===== src/rtl/mem_port_arbiter.sv =====
`default_nettype none
// ============================================================================
// Module   : mem_port_arbiter
// Brief    : IF/DM arbiter and sequencer for the shared 32-bit memory port.
//            Define MEMARB_STARVE_GUARD_EN to enable the IF starvation guard.
// Revision : 1.0 - initial release
// ============================================================================
module mem_port_arbiter #(
    parameter int STARVE_LIMIT = 4
) (
    input  logic        clk,
    input  logic        rst_n,

    input  logic        if_req,
    input  logic [31:0] if_addr,
    output logic        if_gnt,
    output logic        if_rvalid,
    output logic [31:0] if_rdata,

    input  logic        dm_req,
    input  logic        dm_we,
    input  logic [3:0]  dm_be,
    input  logic [31:0] dm_addr,
    input  logic [31:0] dm_wdata,
    output logic        dm_gnt,
    output logic        dm_rvalid,
    output logic [31:0] dm_rdata,

    output logic        mem_req,
    output logic        mem_we,
    output logic [3:0]  mem_be,
    output logic [31:0] mem_addr,
    output logic [31:0] mem_wdata,
    input  logic        mem_ready,
    input  logic [31:0] mem_rdata,

    output logic        sel,
    output logic        busy
);

    typedef enum logic [1:0] {
        S_IDLE   = 2'd0,
        S_BUSY_I = 2'd1,
        S_BUSY_D = 2'd2
    } state_t;

    localparam logic [3:0] c_limit = 4'(STARVE_LIMIT);

    if (STARVE_LIMIT < 1 || STARVE_LIMIT > 15) begin : g_limit_check
        $error("mem_port_arbiter: STARVE_LIMIT must be in 1..15");
    end

    state_t      r_state;
    logic        r_sel;
    logic        r_we;
    logic [3:0]  r_be;
    logic [31:0] r_addr;
    logic [31:0] r_wdata;

    logic        w_idle;
    logic        w_force_if;
    logic        w_gnt_i;
    logic        w_gnt_d;
    logic        w_done;

`ifdef MEMARB_STARVE_GUARD_EN
    logic [3:0] r_starve_cnt;

    assign w_force_if = (r_starve_cnt == c_limit);

    // Counts DM wins that left IF waiting; saturates so IF wins at the limit.
    always_ff @(posedge clk) begin
        if (!rst_n) begin
            r_starve_cnt <= 4'd0;
        end else if (w_gnt_i) begin
            r_starve_cnt <= 4'd0;
        end else if (w_gnt_d && if_req && (r_starve_cnt != c_limit)) begin
            r_starve_cnt <= r_starve_cnt + 4'd1;
        end
    end
`else
    // Strict DM priority; the limit can never be reached.
    assign w_force_if = (c_limit == 4'd0);
`endif

    assign w_idle = (r_state == S_IDLE);

    always_comb begin
        w_gnt_i = 1'b0;
        w_gnt_d = 1'b0;
        if (rst_n && w_idle) begin
            if (dm_req && !(if_req && w_force_if)) begin
                w_gnt_d = 1'b1;
            end else if (if_req) begin
                w_gnt_i = 1'b1;
            end
        end
    end

    always_ff @(posedge clk) begin
        if (!rst_n) begin
            r_state <= S_IDLE;
            r_sel   <= 1'b0;
            r_we    <= 1'b0;
            r_be    <= 4'd0;
            r_addr  <= 32'd0;
            r_wdata <= 32'd0;
        end else begin
            case (r_state)
                S_IDLE: begin
                    if (w_gnt_d) begin
                        r_state <= S_BUSY_D;
                        r_sel   <= 1'b1;
                        r_we    <= dm_we;
                        r_be    <= dm_be;
                        r_addr  <= dm_addr;
                        r_wdata <= dm_wdata;
                    end else if (w_gnt_i) begin
                        r_state <= S_BUSY_I;
                        r_sel   <= 1'b0;
                        r_we    <= 1'b0;
                        r_be    <= 4'hF;
                        r_addr  <= if_addr;
                        r_wdata <= 32'd0;
                    end
                end
                S_BUSY_I, S_BUSY_D: begin
                    if (mem_ready) begin
                        r_state <= S_IDLE;
                    end
                end
                default: r_state <= S_IDLE;
            endcase
        end
    end

    // A transaction being aborted by reset must not complete.
    assign w_done    = rst_n && mem_ready && !w_idle;

    assign if_gnt    = w_gnt_i;
    assign dm_gnt    = w_gnt_d;
    assign if_rvalid = w_done && (r_state == S_BUSY_I);
    assign dm_rvalid = w_done && (r_state == S_BUSY_D);
    assign if_rdata  = if_rvalid ? mem_rdata : 32'd0;
    assign dm_rdata  = dm_rvalid ? mem_rdata : 32'd0;

    assign mem_req   = !w_idle;
    assign busy      = !w_idle;
    assign mem_we    = r_we;
    assign mem_be    = r_be;
    assign mem_addr  = r_addr;
    assign mem_wdata = r_wdata;
    assign sel       = r_sel;

endmodule
`default_nettype wire


===== config.mk =====
export PLATFORM = ihp-sg13g2
export DESIGN_NAME = mem_port_arbiter
export DESIGN_NICKNAME = d
export VERILOG_FILES = /design/src/rtl/mem_port_arbiter.sv
export SDC_FILE = /design/constraint.sdc
export NUM_CORES = 1
export LEC_CHECK = 0
export ABC_AREA = 1
export BUFFER_PORTS_ARGS = -buffer_cell sg13g2_buf_4
export CAP_MARGIN = 20
export CORE_UTILIZATION = 50
export DETAILED_ROUTE_END_ITERATION = 6
export GPL_TIMING_DRIVEN = 0
export HOLD_SLACK_MARGIN = 0.06
export PLACE_DENSITY_LB_ADDON = 0.08
export SYNTH_ARGS = -nofsm -noshare
export SYNTH_HDL_FRONTEND = slang
export SYNTH_SLANG_ARGS = --single-unit

===== constraint.sdc =====
create_clock -name clk -period 2.17 [get_ports clk]
set_input_delay 0 -clock clk [delete_from_list [all_inputs] [get_ports clk]]
set_output_delay 0 -clock clk [all_outputs]
set_load 0.1 [all_outputs]

==> metrics.txt, run 1 <==
IO Port Bufs ~280; Total Wirelength 36600 um; CTS root buf buf_4; # DRC 0; crit path launch type flip-flop; post-DR vias/cell approximately 5.9; Max Cap Viol 0; crit path DAT 2290 ps; antenna violations before repair 0; Worst EP required approximately 2400 ps; final RePlAce weighted congestion between 0.6 and 0.7; reg2reg path depth 11; Routed Antenna Nets 0; largest net degree at the start of global routing 17; clk sink count 72; pre-CTS WS between 600 and 700 ps; Total Die Area between 20000 and 30000 um^2; Fmax approximately 480 MHz; core area approximately 15000 um^2; worst vdd ir between 10 and 15 mV; Hold Startpoint dm_req; #FFs+latches synth slightly above 70; CTS H-tree lvls 4; Hold Crit Class primary input to flip-flop; P&R area growth vs syn 90.9%; DRT iter0 DRCs approximately 680; Clock Path Buffers 2; Die X roughly 160 um; crit share post-route 0.961; Leak approximately 250 nW; Syn Inst Count ~600; post-synthesis average cell area about 13 um^2; global-route wire length before repair about 53000 um; Worst-Margin Slew between 200 and 250 ps; setup total negative slack 0 ps; Final Max Tran Viols 0; Skew-Pair Late Insertion Delay around 340 ps; Tot GR Track Use 0.194; minimum clock period between 2000 and 2500 ps; Crit Path Max Fanout 8; failing checks max-fanout violations; I/O pins 278; Post-Synthesis Cell Area about 7600 um^2; Rel. slew slack 0.906; share of layout cells above drive strength 1 0.296; R2R setup slack around 85 ps; clock transition at the registers of the reported paths about 30 ps; Die Ht 159 um; hold depth 6; CP Capture Type flip-flop; setup violators final 0; sequential share of the synthesized area 0.462; P per Cell Area roughly 280 nW/um^2; Filler cells between 100 and 150; Core Util, Final 0.980; final hold vios 0; setup slack after layout 84.8 ps; vias in the first global route about 6300; HPWL after detailed placement 20800 um; Initial Util 0.513; Layout Skew roughly 9.3 ps; row count 32; CP Class flip-flop to flip-flop; outcome complete, but fails checks; RSZ-0062 raised after global routing no; Syn. warnings 1; Overflow after GRT 0; hold endpoint mem_wdata[1]; max-fanout violation count 1; DRT Pass-1 Iters 5; nets@finish around 1200; Worst R2R Start r_state[1]; n_taps 0; Yosys cell types 20; cts bufs inserted 17; WL/cell about 33 um; vias approximately 6600; CTS tree built; Reg-to-Reg End mem_addr[5]; antenna diode count 0
## power by group
group	internal (mW)	switching (mW)
Clock	0.567	0.412
Sequential	1.90	0.0417
Combinational	0.445	0.681
## layout by cell type (no fill, tap or decap), types with 2 or more instances in the layout
cell type	netlist	layout
buf_4	5	282
o21ai_1	6	6
buf_1	8	42
nand3_1	2	2
dfrbpq_1	72	72
dlygate4sd3_1	0	105
nand2_1	230	230
nor2b_1	32	32
buf_2	14	15
nor2_2	2	2
inv_1	75	83
nor2_1	98	98
a21oi_1	39	39
tiehi	1	72
buf_8	10	26
## area by class of cell
cell class              count  area, um^2  area share
plain buffers              37         494      0.0339
inverters                  77         426      0.0293
tie cells                  72         523      0.0359
clock buffers              17         392      0.0269
multi-input cells         414        3180       0.219
clock inverters             8        43.5     0.00299
repair buffers            416        5980       0.410
flip-flops and latches     72        3530       0.242
## synthesized netlist by cell type
cell | n | area [um^2]
nand3_1 | 2 | 18.1
nor3_1 | 2 | 18.1
nand2_1 | 230 | 1670
nor2_1 | 98 | 711
inv_2 | 1 | 7.26
buf_2 | 14 | 127
a21oi_2 | 1 | 14.5
dfrbpq_1 | 72 | 3530
buf_4 | 5 | 72.6
nand2_2 | 1 | 10.9
inv_4 | 1 | 10.9
buf_8 | 10 | 236
buf_1 | 8 | 58.1
tiehi | 1 | 7.26
inv_1 | 75 | 408
a21oi_1 | 39 | 354
nor2_2 | 2 | 21.8
nor2b_1 | 32 | 290
o21ai_1 | 6 | 54.4
nand3b_1 | 1 | 12.7
## critical path, stage by stage (launching register included)
cell           delay, ps
dfrbpq_1             260
nor2_2               140
nand2_2              110
nor2_2               130
buf_8                110
buf_2                160
buf_8                120
buf_1                180
nand2_1              130
nor2b_1              120
dlygate4sd3_1        410
nor2_1                90
## cell families after synthesis
group           after synthesis  synth area share
buf+inv                     114             0.121
flops                        72             0.462
simple gates                368             0.361
compound gates               46            0.0554
other cells                   1          0.000951
## stage by stage
step | instances | hold WS, ps | instance area, um^2 | total power, mW
floorplan | 672 | 110 | 8150 | 2.52
global placement | 948 | 179 | 12200 | 2.82
detailed placement | 983 | 164 | 12400 | 2.86
CTS | 1113 | 133 | 14600 | 3.94
global route | 1113 | 201 | 14600 | 4.14
finish | 1113 | 208 | 14600 | 4.05
## registers in the layout (all words and copies together) (netlist names)
register and flops:
sel 1, mem_be 4, r_state 2, mem_addr 32, mem_we 1, mem_wdata 32
## routing by layer
layer   GRT usage  part of all wire  vias to the layer above  wire length [um]
Metal1          -                 -                     2775                 -
Metal2      0.542              0.48                     3108             17800
Metal3      0.233              0.36                      702             13100
Metal4     0.0446              0.16                       12              5780
Metal5          0            0.0013                        -                46
## what timing repair did
item	in CTS	in global routing
endpoints found under the setup margin	0	2
setup buffers	0	0
hold endpoints to repair	72	0
hold buffers	105	0
gates resized for setup	0	1
## worst max path at each step
stage | start | end | slack [ps]
2_1_floorplan | r_state[0] | dm_rdata[10] | 240
3_3_place_gp | r_state[1] | mem_addr[5] | 1150
3_5_place_dp | r_state[1] | mem_addr[5] | 670
4_1_cts | r_state[1] | mem_addr[4] | 240
5_1_grt | r_state[1] | mem_addr[5] | 20
6_report | r_state[1] | mem_addr[5] | 80
Note: power is estimated with default switching activity, not from simulation.
==> run 2: changes to the inputs <==
Settings changed: RECOVER_POWER from default to 25.
==> run 2 against run 1 <==
Net effect:
- the flow still finishes with violations (max-fanout violations)
- setup slack got worse by 5.1 ps
- global-route usage did not move
- fmax fell by 0.25%
- largest cell class unchanged
==> metrics.txt, run 2 (synthesis gave the netlist of run 1 again) <==
post-DR vias/cell 5.91 (-0.29%); crit path DAT 2310 ps (+20 ps); Max Cap Viol 0 (unchanged); global-route wire length before repair 53300 um (unchanged); Top delay family on crit path buffers and inverters; post-route cell area 14200 um^2 (-2.6%); largest net degree at the start of global routing 17 (unchanged); sum of buffers and inverters on the critical path 5 (unchanged); clk sink count 72 (unchanged); Worst-Margin Slew 464 ps (+229 ps); # DRC 0 (unchanged); worst vdd ir 11.0 mV (+2.8%); Worst R2R Start r_state[1]; HPWL after detailed placement 20800 um (unchanged); clock transition at the registers of the reported paths 30 ps (about the same); CP Class flip-flop to flip-flop; Filler cells 172 (+42%); Tot GR Track Use 0.194 (unchanged); share of layout cells above drive strength 1 0.249 (-0.0476); RSZ-0062 raised after global routing no; Leak 257 nW (+3.1%); outcome complete, but fails checks; Hold Startpoint dm_req; DRT iter0 DRCs 789 (+16%); Post-Place Cell Area 12400 um^2 (unchanged); reg2reg path depth 11 (unchanged); IO Port Bufs 276 (unchanged); Total Wirelength 36600 um (about the same); commonest non-fill, non-tap cell in the layout nand2_1; Skew-Pair Late Insertion Delay 330 ps (about the same); final RePlAce weighted congestion 0.637 (unchanged); Routed Antenna Nets 0 (unchanged); Die Ht 159 um (unchanged); P&R area growth vs syn 85.8%; P per Cell Area 282 nW/um^2 (+1.5%); Layout Skew 5.57 ps (-3.74 ps); failing checks max-fanout violations; CTS H-tree lvls 4 (unchanged); Rel. slew slack 0.815 (-0.0913); row count 32 (unchanged); cts bufs inserted 17 (unchanged); Worst EP required 2390 ps (+20 ps); WL/cell 32.9 um (about the same); CTS root buf buf_4; CP Capture Type flip-flop; minimum clock period 2090 ps (+5.14 ps); antenna diode count 0 (unchanged); Worst path slowest cell dlygate4sd3_1; slowest stage delay, CP 400 ps (about the same); critical-path cell list nor2_2, nand3_1, buf_4, buf_1, buf_2, buf_1, nand2_1, nand2_1, nor2b_1, dlygate4sd3_1, nor2_1; vias 6578 (-0.29%); Hold Crit Class primary input to flip-flop; antenna violations before repair 0 (unchanged); Clock Path Buffers 2 (unchanged); setup violators final 0 (unchanged); Fmax 478 MHz (-0.25%); commonest non-fill, non-tap cells in the layout nand2_1 (230), buf_4 (229), dlygate4sd3_1 (105), nor2_1 (98), buf_1 (95); crit share post-route 0.963 (+0.00237); core area 14900 um^2 (unchanged); final hold vios 0 (unchanged); Initial Util 0.513 (unchanged); Final Max Tran Viols 0 (unchanged); I/O pins 278 (unchanged); cell count along the critical path 11 (unchanged); Crit Path Max Fanout 8 (unchanged); crit path launch type flip-flop; postcts setup bufs 0 (unchanged); setup total negative slack 0 ps (unchanged); n_taps 0 (unchanged); pre-CTS WS 672 ps (unchanged); CP startpoint r_state[1]; Die X 159 um (unchanged); Total Die Area 25100 um^2 (unchanged); vias in the first global route 6258 (unchanged); Overflow after GRT 0 (unchanged); DRT Pass-1 Iters 5 (unchanged); max-fanout violation count 1 (unchanged); CTS tree built; nets@finish 1245 (unchanged); hold depth 6 (unchanged); setup slack after layout 79.7 ps (-5.14 ps)
-- run 2: cell types whose count changed in the layout (fill, tap and decap cells not counted) --
cell | before | now
buf_1 | 42 | 95
buf_4 | 282 | 229
-- run 2: what timing repair did --
item                                   CTS  global route
endpoints found under the hold margin   72             0
hold buffers                           105             0
resized for setup                        0             1
setup endpoints to repair                0             2
-- run 2: through the flow --
| step | hold WS, ps | power [mW] | utilization | instances |
|---|---|---|---|---|
| floorplan | 110 | 2.52 | - | 672 |
| global placement | 179 | 2.82 | 0.818 | 948 |
| detailed placement | 164 | 2.86 | 0.835 | 983 |
| CTS | 133 | 3.94 | 0.980 | 1113 |
| global route | 201 | 4.10 | 0.954 | 1113 |
| finish | 211 | 4.00 | 0.954 | 1113 |
-- run 2: area by class of cell --
class                      count  area [um^2]  area share
tie                           72          523      0.0369
sequential                    72         3530       0.249
clock inverter                 8         43.5     0.00307
multi-input combinational    414         3180       0.224
clock buffer                  17          392      0.0276
timing repair buffer         416         5590       0.394
buffer                        37          494      0.0348
inverter                      77          426      0.0301
-- run 2: routing by layer --
| metal | GRT usage | part of all wire | wire [um] |
|---|---|---|---|
| Metal2 | 0.542 | 0.49 | 17800 |
| Metal5 | 0 | 0.00068 | 25 |
| Metal3 | 0.233 | 0.36 | 13100 |
| Metal4 | 0.0446 | 0.16 | 5700 |
-- run 2: power by group --
group | switching (mW) | internal (mW)
clock network | 0.413 | 0.567
logic | 0.682 | 0.401
registers | 0.0378 | 1.90
total | 1.13 | 2.87
-- run 2: worst min-delay path, cell delays in order --
cell and delay, ps:
buf_4 70, o21ai_1 70, buf_2 140, buf_4 110, nand2_1 50, a21oi_1 50
-- run 2: final timing paths --
check                                     to  slack [ps]
worst max-delay path            mem_addr[28]          80
worst min-delay path            mem_wdata[1]         210
worst max register to register  mem_addr[28]          80
worst min register to register     mem_be[1]         320
==> run 3: changes to the inputs <==
==> constraint.sdc (replaced) <==
create_clock -name clk -period 2.17 [get_ports clk]
set_input_delay 0.651 -clock clk [delete_from_list [all_inputs] [get_ports clk]]
set_output_delay 0.651 -clock clk [all_outputs]
set_load 0.1 [all_outputs]
==> run 3 against run 2 <==
Net effect:
- the run still ends with max-fanout violations unresolved
- die area did not move
- critical path depth fell by 3
- combinational power fell by 16%
- power fell by 5.2%
- final area fell by 7.4%
- clock-buffer cell count did not move
- via count fell by 22%
- flip-flop and latch count did not move
- utilization fell by 7.0 points
- global-route usage fell by 5.1 points
- register-to-register slack improved by 370 ps
- largest cell class unchanged
- largest power group unchanged
==> metrics.txt, run 3 (synthesis gave the netlist of run 1 again) <==
R2R setup slack 450 ps (+370 ps); Total Wirelength 27000 um (-26%); WL/cell 26.7 um (-19%); sum of buffers and inverters on the critical path 5 (unchanged); largest net degree at the start of global routing 17 (unchanged); post-route cell area 13100 um^2 (-7.4%); Tot GR Track Use 0.143 (-0.0508); WHS 298 ps (+87.6 ps); Worst path slowest cell buf_4; crit path launch type primary input; commonest non-fill, non-tap cells in the layout nand2_1 (229), buf_4 (224), inv_1 (83), buf_1 (79); antenna violations before repair 0 (unchanged); global-route wire length before repair 39900 um (-25%); Skew-Pair Late Insertion Delay 340 ps (about the same); Total Die Area 25100 um^2 (unchanged); Top delay family on crit path buffers and inverters; Metal4 WL 1600 um (-72%); IO Port Bufs 276 (unchanged); cts bufs inserted 17 (unchanged); P per Cell Area 289 nW/um^2 (+2.3%); slowest stage delay, CP 190 ps (-210 ps); Total Power 3.79 mW (-5.2%); HPWL after detailed placement 21100 um (+1.5%); crit path DAT 1470 ps (-840 ps); Final Max Tran Viols 0 (unchanged); Die Ht 159 um (unchanged); Crit Path Max Fanout 8 (unchanged); Rel. slew slack 0.819 (+0.00391); post-DR vias/cell 5.08 (-14%); nets@finish 1141 (-8.4%); Worst-Margin Slew 454 ps (-9.81 ps); n_taps 0 (unchanged); minimum clock period 2120 ps (+32.1 ps); Filler cells 491 (+190%); Hold Crit Class flip-flop to flip-flop; row count 32 (unchanged); commonest non-fill, non-tap cell in the layout nand2_1; core area 14900 um^2 (unchanged); Worst EP required 1520 ps (-870 ps); Metal2 wire length 14300 um (-20%); Routed Antenna Nets 0 (unchanged); Post-Place Cell Area 12700 um^2 (+2.7%); max-fanout violation count 1 (unchanged); antenna diode count 0 (unchanged); CTS H-tree lvls 4 (unchanged); CTS root buf buf_4; I/O pins 278 (unchanged); P&R area growth vs syn 72.1%; Layout Skew 2.63 ps (-2.94 ps); share of layout cells above drive strength 1 0.353 (+0.104); worst vdd ir 5.53 mV (-50%); setup violators final 0 (unchanged); Die X 159 um (unchanged); failing checks max-fanout violations; crit share post-route 0.978 (+0.0148); DRT iter0 DRCs 382 (-52%); CP Class primary input to output port; CP Capture Type output port; final hold vios 0 (unchanged); # DRC 0 (unchanged); Post-CTS Hold Buffers 0 (-100%); vias in the first global route 5005 (-20%); Leak 254 nW (-1.4%); Max Cap Viol 0 (unchanged); Overflow after GRT 0 (unchanged); clock transition at the registers of the reported paths 30 ps (about the same); outcome complete, but fails checks; Core Util, Final 0.884 (-0.0704); DRT Pass-1 Iters 5 (unchanged); DR WL Metal3 11100 um (-15%); final RePlAce weighted congestion 0.606 (-4.9%); RSZ-0062 raised after global routing no; CTS tree built; clk sink count 72 (unchanged); Fmax 471 MHz (-1.5%); critical-path cell list buf_4, nand2_2, nor2_2, inv_4, buf_8, buf_2, nor2_2, buf_4; vias 5121 (-22%); Initial Util 0.513 (unchanged); Clock Path Buffers 2 (unchanged)
-- run 3: worst register-to-register path, stage by stage (launching register included) --
cell and delay, ps:
dfrbpq_1 240, nor2_2 130, nand2_2 90, a21oi_1 230, dlygate4sd3_1 490, buf_1 200, nand2_1 120, nor2b_1 80
nor2_1 40
-- run 3: what timing repair did --
action,in CTS,in global routing
hold endpoints to repair,0,0
pin swaps,0,0
resized for setup,28,9
endpoints found under the setup margin,25,49
setup buffers,0,1
cloned,0,0
-- run 3: final timing paths --
kind	from	endpoint	depth (start not counted)
max	mem_ready	dm_rdata[30]	8
min	mem_be[0]	mem_be[0]	2
max reg2reg	r_state[1]	mem_addr[29]	8
min reg2reg	mem_be[0]	mem_be[0]	2
-- run 3: layer usage --
metal / GRT usage / share of wire
Metal2: 0.384 / 0.53
Metal3: 0.203 / 0.41
Metal4: 0.00856 / 0.059
Metal5: 0 / 0.000074
-- run 3: area by class of cell --
| cell class | instances | area [um^2] | share of cell area |
|---|---|---|---|
| plain buffers | 37 | 548 | 0.0417 |
| clock buffers | 17 | 392 | 0.0298 |
| clock inverters | 8 | 43.5 | 0.00332 |
| inverters | 77 | 430 | 0.0327 |
| multi-input cells | 414 | 3420 | 0.260 |
| flip-flops and latches | 72 | 3530 | 0.269 |
| tie cells | 72 | 523 | 0.0398 |
| repair buffers | 312 | 4250 | 0.324 |
-- run 3: through the flow --
step                std cells  setup TNS [ps]  worst slack [ps]
floorplan                 672          -20030              -469
global placement          948               0               127
detailed placement        983           -1900             -92.6
CTS                      1008               0              5.76
global route             1009               0              2.07
finish                   1009               0              47.6
-- run 3: where the power goes --
group	switching, mW	total, mW	internal, mW
logic	0.607	0.909	0.302
registers	0.0310	1.93	1.90
clock network	0.383	0.950	0.567
